## config.mk

```make
export PLATFORM = ihp-sg13g2
export DESIGN_NAME = cus19_instr_encoder
export DESIGN_NICKNAME = d
export VERILOG_FILES = /design/src/rtl/cus19_isa_pkg.sv /design/src/rtl/cus19_enc_fifo.sv /design/src/rtl/cus19_instr_encoder.sv
export SDC_FILE = /design/constraint.sdc
export NUM_CORES = 1
export LEC_CHECK = 0
export ABC_AREA = 1
export BUFFER_PORTS_ARGS = -buffer_cell sg13g2_buf_2
export CELL_PAD_IN_SITES_DETAIL_PLACEMENT = 1
export CELL_PAD_IN_SITES_GLOBAL_PLACEMENT = 2
export CORE_MARGIN = 22
export CORE_UTILIZATION = 30
export CTS_BUF_LIST = sg13g2_buf_4 sg13g2_buf_8 sg13g2_buf_16
export DETAILED_ROUTE_END_ITERATION = 7
export HOLD_SLACK_MARGIN = 0.08
export PLACE_DENSITY_LB_ADDON = 0.1
export SETUP_SLACK_MARGIN = 0.05
export SLEW_MARGIN = 0
export SYNTH_ARGS = -nofsm -noshare
export SYNTH_HDL_FRONTEND = slang
export SYNTH_HIERARCHICAL = 1
export SYNTH_SLANG_ARGS = --single-unit
```

## constraint.sdc

```tcl
create_clock -name clk -period 1.57 [get_ports clk]
set_input_delay 0.157 -clock clk [delete_from_list [all_inputs] [get_ports clk]]
set_output_delay 0.157 -clock clk [all_outputs]
set_load 0.1 [all_outputs]
```

## src/rtl/cus19_isa_pkg.sv

```systemverilog
// Shared ISA definitions for the 19-bit instruction encoder and decoder:
// opcodes, per-format field positions and loader FSM states.
package cus19_isa_pkg;

    localparam int INSTR_W = 19;

    localparam logic [2:0] OP_R = 3'b000;
    localparam logic [2:0] OP_M = 3'b001;
    localparam logic [2:0] OP_J = 3'b010;
    localparam logic [2:0] OP_B = 3'b011;
    localparam logic [2:0] OP_S = 3'b100;

    localparam int OPC_W     = 3;
    localparam int REG_W     = 4;
    localparam int FUNCT_LSB = 3;

    localparam int R_FUNCT_W = 4;
    localparam int R_RS2_LSB = 7;
    localparam int R_RS1_LSB = 11;
    localparam int R_RD_LSB  = 15;

    localparam int M_RS1_LSB = 4;
    localparam int M_IMM_LSB = 8;
    localparam int M_IMM_W   = 11;

    localparam int J_FUNCT_W = 2;
    localparam int J_IMM_LSB = 5;
    localparam int J_IMM_W   = 11;

    // B and S share the rs2/rs1 placement; only B carries an immediate.
    localparam int BS_RS2_LSB = 4;
    localparam int BS_RS1_LSB = 8;
    localparam int B_IMM_LSB  = 12;
    localparam int B_IMM_W    = 7;

    typedef enum logic [1:0] {
        ST_IDLE  = 2'd0,
        ST_LOAD  = 2'd1,
        ST_DRAIN = 2'd2,
        ST_DONE  = 2'd3
    } enc_state_e;

    function automatic logic is_legal_op(input logic [2:0] op);
        return op <= OP_S;
    endfunction

endpackage

```

## src/rtl/cus19_enc_fifo.sv

```systemverilog
// Synchronous FIFO holding encoded words; head is presented from registered
// storage and reads as zero while empty.
module cus19_enc_fifo #(
    parameter int DEPTH = 4,
    parameter int WIDTH = 19
) (
    input  logic             clk,
    input  logic             rst,
    input  logic             flush,
    input  logic             push,
    input  logic [WIDTH-1:0] wdata,
    input  logic             pop,
    output logic [WIDTH-1:0] rdata,
    output logic             full,
    output logic             empty
);
    localparam int AW = $clog2(DEPTH);

    logic [WIDTH-1:0] r_mem [DEPTH];
    logic [AW:0]      r_wr_ptr;
    logic [AW:0]      r_rd_ptr;
    logic             w_do_push;
    logic             w_do_pop;

    assign empty     = (r_wr_ptr == r_rd_ptr);
    assign full      = (r_wr_ptr[AW] != r_rd_ptr[AW]) &&
                       (r_wr_ptr[AW-1:0] == r_rd_ptr[AW-1:0]);
    // A full FIFO refuses a push even when a pop frees a slot this cycle.
    assign w_do_push = push && !full;
    assign w_do_pop  = pop && !empty;
    assign rdata     = empty ? '0 : r_mem[r_rd_ptr[AW-1:0]];

    always_ff @(posedge clk) begin
        if (w_do_push) begin
            r_mem[r_wr_ptr[AW-1:0]] <= wdata;
        end
    end

    always_ff @(posedge clk or posedge rst) begin
        if (rst) begin
            r_wr_ptr <= '0;
            r_rd_ptr <= '0;
        end else if (flush) begin
            r_wr_ptr <= '0;
            r_rd_ptr <= '0;
        end else begin
            if (w_do_push) r_wr_ptr <= r_wr_ptr + (AW+1)'(1);
            if (w_do_pop)  r_rd_ptr <= r_rd_ptr + (AW+1)'(1);
        end
    end

endmodule

```

## src/rtl/cus19_instr_encoder.sv

```systemverilog
// Program loader: encodes field sets into 19-bit instructions and streams them
// to instruction memory. Define CUS19_ENC_RANGE_CHECK_EN to add err_range.
module cus19_instr_encoder
    import cus19_isa_pkg::*;
#(
    parameter int DEPTH     = 4,
    parameter int ADDR_W    = 8,
    parameter int BASE_ADDR = 0
) (
    input  logic                clk,
    input  logic                rst,
    input  logic                start,
    input  logic                in_valid,
    output logic                in_ready,
    input  logic                in_last,
    input  logic [2:0]          in_opcode,
    input  logic [3:0]          in_funct,
    input  logic [3:0]          in_rs1,
    input  logic [3:0]          in_rs2,
    input  logic [3:0]          in_rd,
    input  logic [10:0]         in_imm,
    output logic                imem_we,
    input  logic                imem_ready,
    output logic [ADDR_W-1:0]   imem_addr,
    output logic [INSTR_W-1:0]  imem_wdata,
    output logic                done,
    output logic                err_illegal,
    output logic [ADDR_W-1:0]   wr_count
`ifdef CUS19_ENC_RANGE_CHECK_EN
    ,output logic               err_range
`endif
);
    enc_state_e         r_state;
    enc_state_e         w_state_next;
    logic [ADDR_W-1:0]  r_addr;
    logic [ADDR_W-1:0]  r_wr_count;
    logic               r_err_illegal;
    logic [INSTR_W-1:0] w_word;
    logic [INSTR_W-1:0] w_head;
    logic               w_fifo_full;
    logic               w_fifo_empty;
    logic               w_accept;
    logic               w_legal;
    logic               w_range_bad;
    logic               w_push;
    logic               w_pop;
    logic               w_session_start;

    assign w_session_start = (r_state == ST_IDLE) && start;
    assign w_legal         = is_legal_op(in_opcode);
    assign w_accept        = in_valid && in_ready;
    assign w_push          = w_accept && w_legal && !w_range_bad;
    assign w_pop           = imem_we && imem_ready;

    assign in_ready    = (r_state == ST_LOAD) && !w_fifo_full;
    assign imem_we     = ((r_state == ST_LOAD) || (r_state == ST_DRAIN)) && !w_fifo_empty;
    assign imem_wdata  = w_head;
    assign imem_addr   = r_addr;
    assign done        = (r_state == ST_DONE);
    assign err_illegal = r_err_illegal;
    assign wr_count    = r_wr_count;

    always_comb begin
        w_word = '0;
        w_word[OPC_W-1:0] = in_opcode;
        case (in_opcode)
            OP_R: begin
                w_word[FUNCT_LSB +: R_FUNCT_W] = in_funct;
                w_word[R_RS2_LSB +: REG_W]     = in_rs2;
                w_word[R_RS1_LSB +: REG_W]     = in_rs1;
                w_word[R_RD_LSB  +: REG_W]     = in_rd;
            end
            OP_M: begin
                w_word[FUNCT_LSB]              = in_funct[0];
                w_word[M_RS1_LSB +: REG_W]     = in_rs1;
                w_word[M_IMM_LSB +: M_IMM_W]   = in_imm[M_IMM_W-1:0];
            end
            OP_J: begin
                w_word[FUNCT_LSB +: J_FUNCT_W] = in_funct[J_FUNCT_W-1:0];
                w_word[J_IMM_LSB +: J_IMM_W]   = in_imm[J_IMM_W-1:0];
            end
            OP_B: begin
                w_word[FUNCT_LSB]              = in_funct[0];
                w_word[BS_RS2_LSB +: REG_W]    = in_rs2;
                w_word[BS_RS1_LSB +: REG_W]    = in_rs1;
                w_word[B_IMM_LSB +: B_IMM_W]   = in_imm[B_IMM_W-1:0];
            end
            OP_S: begin
                w_word[FUNCT_LSB]              = in_funct[0];
                w_word[BS_RS2_LSB +: REG_W]    = in_rs2;
                w_word[BS_RS1_LSB +: REG_W]    = in_rs1;
            end
            default: ;
        endcase
    end

`ifdef CUS19_ENC_RANGE_CHECK_EN
    logic r_err_range;

    // Formats without an immediate (R, S) treat any nonzero imm bit as excess.
    always_comb begin
        w_range_bad = 1'b0;
        case (in_opcode)
            OP_R:    w_range_bad = |in_imm;
            OP_M:    w_range_bad = |in_funct[3:1];
            OP_J:    w_range_bad = |in_funct[3:2];
            OP_B:    w_range_bad = (|in_funct[3:1]) || (|in_imm[10:7]);
            OP_S:    w_range_bad = (|in_funct[3:1]) || (|in_imm);
            default: w_range_bad = 1'b0;
        endcase
    end

    always_ff @(posedge clk or posedge rst) begin
        if (rst) begin
            r_err_range <= 1'b0;
        end else if (w_session_start) begin
            r_err_range <= 1'b0;
        end else if (w_accept && w_legal && w_range_bad) begin
            r_err_range <= 1'b1;
        end
    end

    assign err_range = r_err_range;
`else
    assign w_range_bad = 1'b0;
`endif

    cus19_enc_fifo #(
        .DEPTH (DEPTH),
        .WIDTH (INSTR_W)
    ) u_fifo (
        .clk   (clk),
        .rst   (rst),
        .flush (w_session_start),
        .push  (w_push),
        .wdata (w_word),
        .pop   (w_pop),
        .rdata (w_head),
        .full  (w_fifo_full),
        .empty (w_fifo_empty)
    );

    always_comb begin
        w_state_next = r_state;
        case (r_state)
            ST_IDLE:  if (start) w_state_next = ST_LOAD;
            ST_LOAD:  if (w_accept && in_last) w_state_next = ST_DRAIN;
            ST_DRAIN: if (w_fifo_empty) w_state_next = ST_DONE;
            ST_DONE:  w_state_next = ST_IDLE;
            default:  w_state_next = ST_IDLE;
        endcase
    end

    always_ff @(posedge clk or posedge rst) begin
        if (rst) begin
            r_state       <= ST_IDLE;
            r_addr        <= ADDR_W'(BASE_ADDR);
            r_wr_count    <= '0;
            r_err_illegal <= 1'b0;
        end else begin
            r_state <= w_state_next;
            if (w_session_start) begin
                r_addr        <= ADDR_W'(BASE_ADDR);
                r_wr_count    <= '0;
                r_err_illegal <= 1'b0;
            end else begin
                if (w_pop) begin
                    r_addr     <= r_addr + ADDR_W'(1);
                    r_wr_count <= r_wr_count + ADDR_W'(1);
                end
                if (w_accept && !w_legal) r_err_illegal <= 1'b1;
            end
        end
    end

endmodule

```

; Word level (Yosys, flattened, before mapping)
; Memories as Yosys holds them, arrays and structs flattened.
; Index checks and enable logic that the tools add are counted.
[op_classes]
addsub = 4
magnitude_cmp = 1
eq_ne = 13
n_mux = 20
reduce_logical = 23
[op_table]
columns = operator, count
row1 = case mux 9 bit (4 select lines), 1
row2 = two-way mux 8 bit, 4
row3 = two-way mux 19 bit, 1
row4 = adder 8 x 1 -> 8 bit (second input constant), 2
row5 = case mux 4 bit (4 select lines), 1
row6 = two-way mux 3 bit, 4
row7 = logical AND 1 bit, 11
row8 = case mux 3 bit (3 select lines), 1
row9 = case mux 2 bit (4 select lines), 1
row10 = nonzero test 2 bit, 4
row11 = adder 3 x 1 -> 3 bit (second input constant), 2
row12 = equality test 3 x 2 -> 1 bit (second input constant), 2
row13 = two-way mux 2 bit, 3
row14 = equality test 2 bit (second input constant), 2
row15 = two-way mux 1 bit, 4
row16 = inequality test 2 x 1 -> 1 bit (second input constant), 2
row17 = equality test 3 x 1 -> 1 bit (second input constant), 1
row18 = equality test 3 bit, 1
row19 = equality test 3 bit (second input constant), 1
row20 = <= comparator 3 bit (second input constant), 1
row21 = logical NOT 1 bit, 3
row22 = logical NOT 3 bit, 1
row23 = AND reduction 3 bit, 1
row24 = equality test 2 x 1 -> 1 bit (second input constant), 1
row25 = 6 further kinds, 6
[word_totals]
reg_bits = 25
ram_bits = 76
inputBits = 36
out_inout_bits = 39
word_cells = 68
n_memories = 1
[memory_table]
columns = memory, depth, width, read_ports, rd_clocked_by_memory_dff, wr, line_no
row1 = u_fifo.r_mem, 4, 19, 1, 0, 1, cus19_enc_fifo.sv:19  ; logic [WIDTH-1:0] r_mem [DEPTH];

; Longest topological paths before layout
; Gate-level depths: netlist of the first run.
[depth]
depth_word = 9
mapped_depth = 17
ltp_nobuf = 10

; Hierarchy
; Netlist of the first run, hierarchy kept.
[modules_own_cells]
columns = module, n_inst, cells_per_inst, area_each_um2, seq_area_each_um2
row1 = cus19_enc_fifo, 1, 506, 8070.5, 4017.1
row2 = cus19_instr_encoder, 1, 201, 2456.3, 930.8

; Worst setup path after synthesis of the first run
; Ideal clock, no wire load.
[synth_path]
path_kind = flip-flop to flip-flop
start = register u_fifo.r_wr_ptr[0]
end = memory u_fifo.r_mem[1][10]
setup_time_ps = 120
arrival_time_ps = 2240
required_ps = 1450
slack_ps = -791
stages_incl_launch_ff = 17
n_path_buf = 8
period_less_slack_ps = 2361
cell_sequence = dfrbpq_1 buf_8 xnor2_1 nand3_1 buf_2 buf_8 buf_8 buf_8 inv_1 nor2_1 nand2_1 nor2_1 buf_2 buf_2 buf_1 nand4_1 nand2_2
[synth_between]
elab_chain_len = 9
[synth_rtl]
columns = item, line_no
row1 = "start, declared", cus19_enc_fifo.sv:20  ; logic [AW:0] r_wr_ptr;
row2 = "start signal, assigned", cus19_enc_fifo.sv:47  ; if (w_do_push) r_wr_ptr <= r_wr_ptr + (AW+1)'(1);
row3 = equality test 2 bit, cus19_enc_fifo.sv:27  ; (r_wr_ptr[AW-1:0] == r_rd_ptr[AW-1:0]);
row4 = logical AND 1 bit, cus19_enc_fifo.sv:26  ; assign full = (r_wr_ptr[AW] != r_rd_ptr[AW]) &&
row5 = net w_fifo_full, cus19_instr_encoder.sv:40  ; logic w_fifo_full;
row6 = logical NOT 1 bit, cus19_instr_encoder.sv:55  ; assign in_ready = (r_state == ST_LOAD) && !w_fifo_full;
row7 = logical AND 1 bit, cus19_instr_encoder.sv:55
row8 = net in_ready, cus19_instr_encoder.sv:14  ; output logic in_ready,
row9 = logical AND 1 bit, cus19_instr_encoder.sv:51  ; assign w_accept = in_valid && in_ready;
row10 = logical AND 1 bit, cus19_instr_encoder.sv:52  ; assign w_push = w_accept && w_legal && !w_range_bad;
row11 = net w_push, cus19_instr_encoder.sv:45  ; logic w_push;
row12 = logical AND 1 bit, cus19_enc_fifo.sv:29  ; assign w_do_push = push && !full;
row13 = two-way mux 1 bit, cus19_enc_fifo.sv:34  ; if (w_do_push) begin
row14 = two-way mux 1 bit (not written as such), cus19_enc_fifo.sv:35  ; r_mem[r_wr_ptr[AW-1:0]] <= wdata;
row15 = "end, declared", cus19_enc_fifo.sv:19
; The timed path passes the listed nets, and every way through them passes these cells.

; Worst setup path in the final report of the first run
[layout_path]
start = register u_fifo.r_rd_ptr[1]
end = output port imem_wdata[5]
[layout_between]
elab_chain_len = 2
elab_cells_between_ends = 3
classes_between = 1 x eq/ne / 1 x mux / 1 x memory
[layout_rtl]
columns = item, line_no
row1 = "start, declared", cus19_enc_fifo.sv:21  ; logic [AW:0] r_rd_ptr;
row2 = "start signal, assigned", cus19_enc_fifo.sv:48  ; if (w_do_pop) r_rd_ptr <= r_rd_ptr + (AW+1)'(1);
row3 = memory (4 x 19 bit) or equality test 3 bit (tied branches), -
row4 = two-way mux 19 bit (*), cus19_enc_fifo.sv:31  ; assign rdata = empty ? '0 : r_mem[r_rd_ptr[AW-1:0]];
row5 = "end, declared", cus19_instr_encoder.sv:25  ; output logic [INSTR_W-1:0] imem_wdata,
; Mark *: on every way between the ends. The rest lies on a longest branch, timed or not.

==> impl_metrics.json, run 1 <==
{
  "status": "finished with violations",
  "violations": "fanout limit",
  "htree_levels": 4,
  "cp-startpoint": "u_fifo/r_rd_ptr[1]",
  "gr-total-overflow": 0,
  "wl_metal2_um": 14720,
  "tritoncts": "done",
  "p_leak_nw": 1305,
  "p_switching_mw": 4.932,
  "clkPwrFrac_pct": 17.1,
  "stdcell_count": 938,
  "slew_violations": 0,
  "dp_hpwl_um": 21800,
  "drive_gt1_share_pct": 26.12,
  "p_sw_share_pct": 35.70,
  "vias_per_cell": 5.872,
  "grt_start_max_net_pins": 17,
  "wire_per_inst_um": 29.18,
  "ant_nets": 0,
  "top_level_ports": 75,
  "drv_fanout": 1,
  "wl_metal4_um": 246,
  "worst_pin_slew_ns": 0.3602,
  "finalSetupViolCount": 0,
  "max_cap_viol_count": 0,
  "ir_drop_mv": 12.98,
  "worstSetupStartpointType": "register",
  "seqPwrFrac_pct": 36.2,
  "ys_ff_latch": 101,
  "die_h_um": 231.3,
  "drt_iter0_markers": 212,
  "port_buffers": 74,
  "cp_max_fo": 8,
  "cts_num_sinks": 101,
  "clock_latency_ns": 0.30,
  "total_power_mw": 13.82,
  "finalCriticalPeriod_ns": 1.480,
  "die_w_um": 231.3,
  "r2r-start": "u_fifo/r_wr_ptr[1]",
  "crit_arrival_ns": 1.32,
  "final_util_pct": 40.27,
  "grt_pass1_vias": 6036,
  "clockBufferDepth": 2,
  "p_int_mw": 8.882,
  "required_ns": 1.41,
  "nets": 965,
  "track_usage_pct": 6.891,
  "hp-class": "input port to async pin",
  "timing.rr.end": "u_fifo/r_mem[1][10]",
  "drc_errors": 0,
  "ys_types": 28,
  "max-slew-margin-rel_pct": 85.64,
  "rows": 49,
  "cts-root-buf": "buf_8",
  "dp.cells": 888,
  "rsz0062_at_grt": "yes",
  "globalplace.congestion": 0.5477,
  "final_cell_area_mm2": 0.01396,
  "fmax_mhz": 675.6,
  "nWellTaps": 0,
  "clk_pin_slew_ns": 0.03,
  "core_area_mm2": 0.03467,
  "syn_to_final_growth_pct": 32.64,
  "cts_buffers": 17,
  "fillers": 2470,
  "synth-seq-area-share_pct": 47.00,
  "antenna_found_initial": 0,
  "fin_worst_skew_ns": 0.004084,
  "diodes": 0,
  "firstDrtPassIters": 4,
  "criticalPathCategory": "register to output port",
  "highest_layer": "Metal4",
  "vias": 5508,
  "initial_core_util_pct": 30.36,
  "synth_area_mm2": 0.01053,
  "rrSetupSlack_ns": 0.16,
  "period_share_pct": 94.28,
  "syn_avg_cell_area_um2": 14.89,
  "power_per_cell_area_mw_per_mm2": 989.4,
  "ys.warnings.count": 4,
  "final-hold-violation-count": 0,
  "end_kind": "output port",
  "crit_end": "imem_wdata[5]",
  "metal3_length_um": 12400,
  "syn_inst": 707,
  "combPwrFrac_pct": 46.8,
  "grt_pass1_wl_um": 42200,
  "r2r_cells": 8,
  "wl_um": 27370,
  "dieArea_mm2": 0.05351,
  "dpl-instance-area_mm2": 0.01252
}
## registers in the layout, summed over array words and instances, names as in the netlist
signal and count:
r_state 2, u_fifo/r_rd_ptr 3, u_fifo/r_mem 76, u_fifo/r_wr_ptr 3, wr_count 8, imem_addr 8, err_illegal 1
## synthesized netlist by cell type
cell type / instances / area, um2
nor2_1: 74 / 537.1
buf_2: 20 / 181.4
nand2b_1: 2 / 18.14
inv_1: 30 / 163.3
and3_1: 1 / 12.70
a21o_1: 1 / 12.70
buf_4: 3 / 43.55
nor3_2: 2 / 32.66
nor2b_1: 9 / 81.65
a21oi_1: 7 / 63.50
nand3_1: 31 / 281.2
nand2_2: 43 / 468.1
xnor2_1: 8 / 116.1
nor2b_2: 2 / 25.40
a22oi_1: 10 / 108.5
buf_16: 2 / 90.72
xor2_1: 2 / 29.03
buf_8: 11 / 259.5
and2_1: 1 / 9.072
a221oi_1: 19 / 275.8
o21ai_1: 9 / 81.65
nand4_1: 89 / 968.9
dfrbpq_1: 101 / 4948
nor3_1: 25 / 226.8
buf_1: 22 / 159.7
nand2_1: 181 / 1314
tiehi: 1 / 7.258
nor2_2: 1 / 10.89
## kinds of logic (layout without fill, tap and decap cells)
kind of cell	count (synthesis)	count (layout)	share of synthesized area, %
AND/OR/NAND/NOR	461	461	37.87
flip-flops	101	101	47.00
buffers and inverters	88	244	8.532
AO/OA/AOI/OAI	46	46	5.150
XOR/XNOR	10	10	1.379
other	1	76	0.06894
## layer usage
layer / track usage (%) / up-vias
Metal4: 0 / 0
Metal1: - / 2862
Metal5: 0 / -
Metal3: 10.99 / 46
Metal2: 17.25 / 2600
## metrics by stage
step / setup slack (ns) / setup TNS [ns] / hold WS [ns]
after floorplan: -0.2610 / -18.16 / 0.2649
after global placement: 0.01497 / 0 / 0.2771
after detailed placement: 0.004599 / 0 / 0.2813
after CTS: 0.03154 / 0 / 0.1272
after global routing: -0.0005373 / -0.0005373 / 0.1407
final: 0.08977 / 0 / 0.1593
## cells in the final DEF, fill, tap and decap left out, types with 2 or more instances in the layout
cell type and n:
nor2b_1 8, nand2_1 169, a22oi_1 10, nand2b_1 2, nand4_1 89, buf_8 12
inv_4 3, nor2b_2 3, a221oi_1 19, buf_2 80, nor3_1 11, xnor2_1 8
buf_4 11, tiehi 76, dfrbpq_1 96, nand2_2 55, o21ai_1 9, dfrbpq_2 5
buf_16 37, nor2_1 52, nand3_1 31, nor3_2 16, xor2_1 2, buf_1 62
nor2_2 23, inv_1 38, a21oi_1 7
## area by class of cell
cell class	instances	area, um2	share of cell area, %
Timing Repair Buffer	186	2564	18.36
Sequential cell	101	4957	35.50
Multi-Input combinational cell	517	4903	35.11
Clock inverter	11	59.88	0.4288
Inverter	30	179.6	1.286
Clock buffer	17	749.3	5.366
Tie cell	76	551.6	3.950
## worst min path at each step
stage                             start  cells past startpoint             endpoint  slack, ns
global route                        rst                      2          wr_count[2]       0.14
global placement     u_fifo/r_mem[1][1]                      2   u_fifo/r_mem[1][1]       0.28
CTS                                 rst                      2          wr_count[1]       0.13
finish                              rst                      2          wr_count[2]       0.16
detailed placement   u_fifo/r_mem[2][1]                      2   u_fifo/r_mem[2][1]       0.28
floorplan           u_fifo/r_mem[0][10]                      2  u_fifo/r_mem[0][10]       0.26
## power by group through the flow
stage                     Clock, mW  Sequential, mW  Combinational (mW)
final                          2.36            4.99                6.46
after global routing           2.52            5.06                6.91
after CTS                      2.43            4.99                6.26
after detailed placement          0            5.02                5.81
after global placement            0            4.99                5.78
after floorplan                   0            5.17                3.22
## critical path: stages (launching register included)
cell	delay (ns)
dfrbpq_2	0.21
buf_8	0.09
nor2b_2	0.16
buf_2	0.12
buf_8	0.09
a221oi_1	0.10
nor2_2	0.13
buf_16	0.12
## timing repair
item	in CTS	in global routing
endpoints found under the setup margin	52	96
pin swaps	7	28
setup buffers	15	8
hold buffers	1	0
hold endpoints to repair	2	0
resized for setup	55	44
gates cloned	0	0
(Power assumes the default switching activity.)
==> run 2, diff against run 1 <==
--- a/config.mk
+++ b/config.mk
@@ -14,7 +14,7 @@
 export CTS_BUF_LIST = sg13g2_buf_4 sg13g2_buf_8 sg13g2_buf_16
 export DETAILED_ROUTE_END_ITERATION = 7
 export HOLD_SLACK_MARGIN = 0.08
-export PLACE_DENSITY_LB_ADDON = 0.1
+export PLACE_DENSITY_LB_ADDON = 0.15
 export SETUP_SLACK_MARGIN = 0.05
 export SLEW_MARGIN = 0
 export SYNTH_ARGS = -nofsm -noshare
==> impl_metrics.json, run 2 (same netlist as run 1, synthesis figures left out) <==
{
  "metal3_length_um": 12360,
  "p_leak_nw": 1300,
  "firstDrtPassIters": 4,
  "drv_fanout": 1,
  "r2r-start": "u_fifo/r_rd_ptr[1]",
  "drive_gt1_share_pct": 26.02,
  "fin_ws_ns": 0.1366,
  "grt_pass1_vias": 6075,
  "crit_path_frequent_cell": "buf_8",
  "cts_num_sinks": 101,
  "finalSetupViolCount": 0,
  "hp-class": "input port to register",
  "ant_nets": 0,
  "hold_path_end": "wr_count[7]",
  "min_from": "start",
  "finalSetupTns_ns": 0,
  "rows": 49,
  "wl_metal4_um": 391,
  "clk_pin_slew_ns": 0.03,
  "vias_per_cell": 5.869,
  "track_usage_pct": 6.979,
  "final_common_cell": "nand2_1",
  "hold_depth": 4,
  "finalCriticalPeriod_ns": 1.433,
  "globalplace.congestion": 0.5435,
  "die_w_um": 231.3,
  "port_buffers": 74,
  "max_cap_viol_count": 0,
  "end_kind": "output port",
  "cts_buffers": 17,
  "grt_pass1_wl_um": 43050,
  "slew_violations": 0,
  "worstSetupStartpointType": "register",
  "dpl-instance-area_mm2": 0.01256,
  "cp_slowest_cell": "dfrbpq_2",
  "gr-total-overflow": 0,
  "power_per_cell_area_mw_per_mm2": 982.9,
  "period_share_pct": 91.30,
  "slowest_delay_ns": 0.20,
  "wire_per_inst_um": 29.55,
  "place_ws_ns": 0.03038,
  "antenna_found_initial": 0,
  "fmax_mhz": 697.7,
  "required_ns": 1.41,
  "status": "finished with violations",
  "clockBufferDepth": 2,
  "nets": 961,
  "drt_iter0_markers": 205,
  "initial_core_util_pct": 30.36,
  "final_cell_area_mm2": 0.01408,
  "die_h_um": 231.3,
  "max-slew-margin-rel_pct": 80.73,
  "wl_metal2_um": 14850,
  "core_area_mm2": 0.03467,
  "htree_levels": 4,
  "tritoncts": "done",
  "clock_latency_ns": 0.30,
  "vias": 5482,
  "nWellTaps": 0,
  "cp_max_fo": 6,
  "layout_common_cells": "nand2_1, dfrbpq_1, nand4_1",
  "diodes": 0,
  "worst_pin_slew_ns": 0.4832,
  "violations": "fanout limit",
  "top_level_ports": 75,
  "final-hold-violation-count": 0,
  "rsz0062_at_grt": "yes",
  "crit_arrival_ns": 1.28,
  "criticalPathCategory": "register to output port",
  "fin_worst_skew_ns": 0.004622,
  "rrSetupSlack_ns": 0.17,
  "syn_to_final_growth_pct": 33.73,
  "wl_um": 27600,
  "grt_start_max_net_pins": 17,
  "r2r_cells": 12,
  "fillers": 2457,
  "path_cells": "buf_8 > nor2b_2 > buf_8 > buf_8 > a221oi_1 > nor2_2 > buf_16",
  "drc_errors": 0,
  "dieArea_mm2": 0.05351,
  "ir_drop_mv": 16.78,
  "dp_hpwl_um": 21420,
  "timing.rr.end": "u_fifo/r_mem[2][15]",
  "cts-root-buf": "buf_8",
  "largest_register_ffs": 76
}
[run 2: where the power goes]
| group | switching (mW) | internal, mW | total (mW) |
|---|---|---|---|
| Sequential | 0.340 | 4.64 | 4.98 |
| Clock | 0.804 | 1.55 | 2.35 |
| Combinational | 3.78 | 2.72 | 6.51 |
| Total | 4.93 | 8.91 | 13.8 |
[run 2: worst max-delay path by stage]
stage                                   from                  to  slack (ns)  cells past startpoint
after detailed placement  u_fifo/r_rd_ptr[0]       imem_wdata[9]        0.03                      8
after CTS                 u_fifo/r_wr_ptr[2]  u_fifo/r_rd_ptr[2]        0.02                     16
after global placement    u_fifo/r_rd_ptr[0]      imem_wdata[10]        0.05                      8
after floorplan           u_fifo/r_rd_ptr[1]  u_fifo/r_mem[1][5]       -0.26                     17
final                     u_fifo/r_rd_ptr[1]       imem_wdata[5]        0.14                      7
after global routing      u_fifo/r_rd_ptr[2]      imem_wdata[11]        0.02                      8
[run 2: through the flow]
stage | util, % | instances | hold WS (ns) | total power, mW
after detailed placement | 36.23 | 891 | 0.2785 | 10.79
final | 40.60 | 934 | 0.1712 | 13.84
after floorplan | - | 782 | 0.2649 | 8.388
after global placement | 36.23 | 891 | 0.2767 | 10.71
after global routing | 40.60 | 934 | 0.1739 | 14.53
after CTS | 39.63 | 930 | 0.1359 | 13.68
[run 2: worst max-delay path: cells and delay by family, from the launching register on]
family,cells,cell delay (ns)
compound gates,1,0.08
buf+inv,4,0.39
flops,1,0.20
simple gates,2,0.30
[run 2: area by class of cell]
class	count	area (um2)	share of cell area [%]
clock buffers	17	749.3	5.323
flip-flops and latches	101	4957	35.21
multi-input cells	517	4892	34.75
repair buffers	182	2676	19.01
clock inverters	11	59.88	0.4253
tie cells	76	551.6	3.918
inverters	30	192.3	1.366
[run 2: repair_timing]
item | CTS | global route
pin swaps | 5 | 21
hold buffers | 1 | 0
setup endpoints to repair | 25 | 103
setup buffers | 10 | 7
resized for setup | 64 | 48
endpoints found under the hold margin | 2 | 0
[run 2: per-layer routing]
metal / vias to the layer above / track usage, % / share of wire, %
Metal2: 2593 / 17.43 / 54
Metal1: 2844 / - / -
Metal5: - / 0 / 0
Metal3: 45 / 11.17 / 45
Metal4: 0 / 0 / 1.4
==> run 3, diff against run 2 <==
--- a/config.mk
+++ b/config.mk
@@ -5,11 +5,9 @@
 export SDC_FILE = /design/constraint.sdc
 export NUM_CORES = 1
 export LEC_CHECK = 0
-export ABC_AREA = 1
 export BUFFER_PORTS_ARGS = -buffer_cell sg13g2_buf_2
 export CELL_PAD_IN_SITES_DETAIL_PLACEMENT = 1
 export CELL_PAD_IN_SITES_GLOBAL_PLACEMENT = 2
-export CORE_MARGIN = 22
 export CORE_UTILIZATION = 30
 export CTS_BUF_LIST = sg13g2_buf_4 sg13g2_buf_8 sg13g2_buf_16
 export DETAILED_ROUTE_END_ITERATION = 7
==> impl_metrics.json, run 3 <==
{
  "required_ns": 1.76,
  "hp-class": "input port to register",
  "place_ws_ns": 0.06717,
  "total_power_mw": 12.99,
  "globalplace.congestion": 0.4848,
  "ys_types": 32,
  "multiInputGateArea_mm2": 0.004293,
  "drc_errors": 0,
  "rows": 47,
  "clk_pin_slew_ns": 0.03,
  "firstDrtPassIters": 4,
  "syn_to_final_growth_pct": 33.91,
  "synth-seq-area-share_pct": 50.57,
  "period_share_pct": 94.98,
  "grt_pass1_wl_um": 30180,
  "fin_ws_ns": 0.07883,
  "clock_latency_ns": 0.31,
  "synth-compound-area-share_pct": 3.113,
  "fin_worst_skew_ns": 0.009552,
  "synth_area_mm2": 0.009785,
  "cts_buffers": 17,
  "grt_busiest_layer": "Metal2",
  "violations": "fanout limit",
  "synthFlopType": "dfrbpq_1",
  "end_kind": "register",
  "min_from": "in_funct[0]",
  "vias_per_cell": 5.681,
  "crit_arrival_ns": 1.68,
  "grt_util_metal4_pct": 0,
  "diodes": 0,
  "grt_start_max_net_pins": 17,
  "die_w_um": 215.6,
  "cp_max_fo": 6,
  "finalSetupTns_ns": 0,
  "top_level_ports": 75,
  "gr-total-overflow": 0,
  "nets": 676,
  "cts_num_sinks": 101,
  "port_buffers": 74,
  "grt_pass1_vias": 4263,
  "p_leak_nw": 1240,
  "finalCriticalPeriod_ns": 1.491,
  "drive_gt1_share_pct": 22.21,
  "layout_common_cells": "dfrbpq_1, mux2_1, tiehi",
  "track_usage_pct": 5.889,
  "initial_core_util_pct": 30.60,
  "largest_register_ffs": 76,
  "final-hold-violation-count": 0,
  "cts-root-buf": "buf_8",
  "vias": 3710,
  "synthMuxAreaShare_pct": 26.29,
  "synthXorXnorAreaFrac_pct": 2.967,
  "ff_latch_area_mm2": 0.004953,
  "ir_drop_mv": 8.391,
  "synth_area_leaders": "dfrbpq_1, mux2_1, mux4_1",
  "dieArea_mm2": 0.04648,
  "nWellTaps": 0,
  "fillers": 2058,
  "cp-startpoint": "u_fifo/r_wr_ptr[2]",
  "synth-simple-area-share_pct": 11.35,
  "drt_iter0_markers": 101,
  "max_cap_viol_count": 0,
  "htree_levels": 4,
  "fmax_mhz": 670.6,
  "synth_area_leader_cell": "dfrbpq_1",
  "status": "finished with violations",
  "yosysMostFrequentCell": "dfrbpq_1",
  "wire_per_inst_um": 30.55,
  "worst_pin_slew_ns": 0.3043,
  "syn_inst": 426,
  "ant_nets": 0,
  "synth_top_area_share_pct": 50.57,
  "drv_fanout": 1,
  "rsz0062_at_grt": "yes",
  "use_metal2_pct": 14.45,
  "slew_violations": 0,
  "final_common_cell": "dfrbpq_1",
  "dp_hpwl_um": 15230,
  "max-slew-margin-rel_pct": 87.86,
  "r2r-start": "u_fifo/r_wr_ptr[2]",
  "synth_commonest_cells": "dfrbpq_1, mux2_1, mux4_1",
  "clockBufferDepth": 2,
  "ys.warnings.count": 4,
  "finalSetupViolCount": 0,
  "use_metal3_pct": 9.578,
  "holdWs_ns": 0.1582,
  "dpl-instance-area_mm2": 0.01183,
  "ys_ff_latch": 101,
  "worstSetupStartpointType": "register",
  "power_per_cell_area_mw_per_mm2": 991.1,
  "die_h_um": 215.6,
  "synth_comb_area_leader": "multiplexers",
  "wl_um": 19950,
  "antenna_found_initial": 0,
  "criticalPathCategory": "register to register",
  "syn_avg_cell_area_um2": 22.97,
  "tritoncts": "done",
  "final_cell_area_mm2": 0.01310,
  "core_area_mm2": 0.03198
}
-- run 3: cell types whose count changed after synthesis, moves of 19 or more --
| cell | delta |
|---|---|
| mux2_1 | +83 |
| nand4_1 | -84 |
| a221oi_1 | -19 |
| and2_1 | +20 |
| nor3_1 | -23 |
| nor2_1 | -52 |
| nand2_2 | -43 |
| nand2_1 | -174 |
| mux4_1 | +28 |
-- run 3: worst paths after layout --
kind,endpoint,slack (ns),depth (start not counted)
worst max-delay path,u_fifo/r_mem[3][0],0.08,10
worst min register to register,err_illegal,0.30,2
min in group asynchronous,u_fifo/r_rd_ptr[1],0.22,2
worst max register to register,u_fifo/r_mem[3][0],0.08,10
worst min-delay path,u_fifo/r_mem[1][3],0.16,3
max in group asynchronous,wr_count[0],1.05,3
-- run 3: worst max-delay path, stage by stage (launching register included) --
cell	delay (ns)
dfrbpq_1	0.21
xor2_1	0.12
and3_2	0.12
inv_4	0.03
and2_2	0.10
and3_2	0.16
nand2_2	0.07
nor3_2	0.18
buf_16	0.13
buf_1	0.09
mux2_1	0.16
-- run 3: final cells by class --
class,instances,area share [%]
Sequential cell,101,37.80
Multi-Input combinational cell,274,32.76
Timing Repair Buffer,149,17.96
Clock buffer,17,5.719
Tie cell,76,4.209
Inverter,21,0.9277
Clock inverter,15,0.6231
-- run 3: layer usage --
metal | wire length (um) | vias to the layer above
Metal5 | 0 | -
Metal1 | - | 2003
Metal2 | 11080 | 1705
Metal4 | 15 | 0
Metal3 | 8851 | 2
-- run 3: per-stage QoR --
stage                     utilization [%]  std cells
after floorplan                         -        501
after global placement              36.98        598
after detailed placement            36.98        598
after CTS                           39.87        635
after global routing                40.98        653
final                               40.98        653
-- run 3: repair_timing --
action                                  in CTS  in global routing
setup buffers                                1                 17
hold buffers                                 4                  1
gates resized for setup                      8                 22
endpoints found under the hold margin        4                  1
endpoints found under the setup margin      18                 69
pin swaps                                    1                  7
-- run 3: logic make-up after synthesis --
| family | after synthesis |
|---|---|
| buffers and inverters | 50 |
| and+or+nand+nor | 112 |
| muxes | 111 |
| DFF | 101 |
| xor gates and xnor gates | 20 |
| AOI/OAI and AO/OA | 31 |
| other | 1 |
-- run 3: report_power, final --
group,internal [mW],switching (mW)
combinational,2.70,2.79
clock,1.56,0.808
sequential,4.78,0.344
total,9.04,3.94
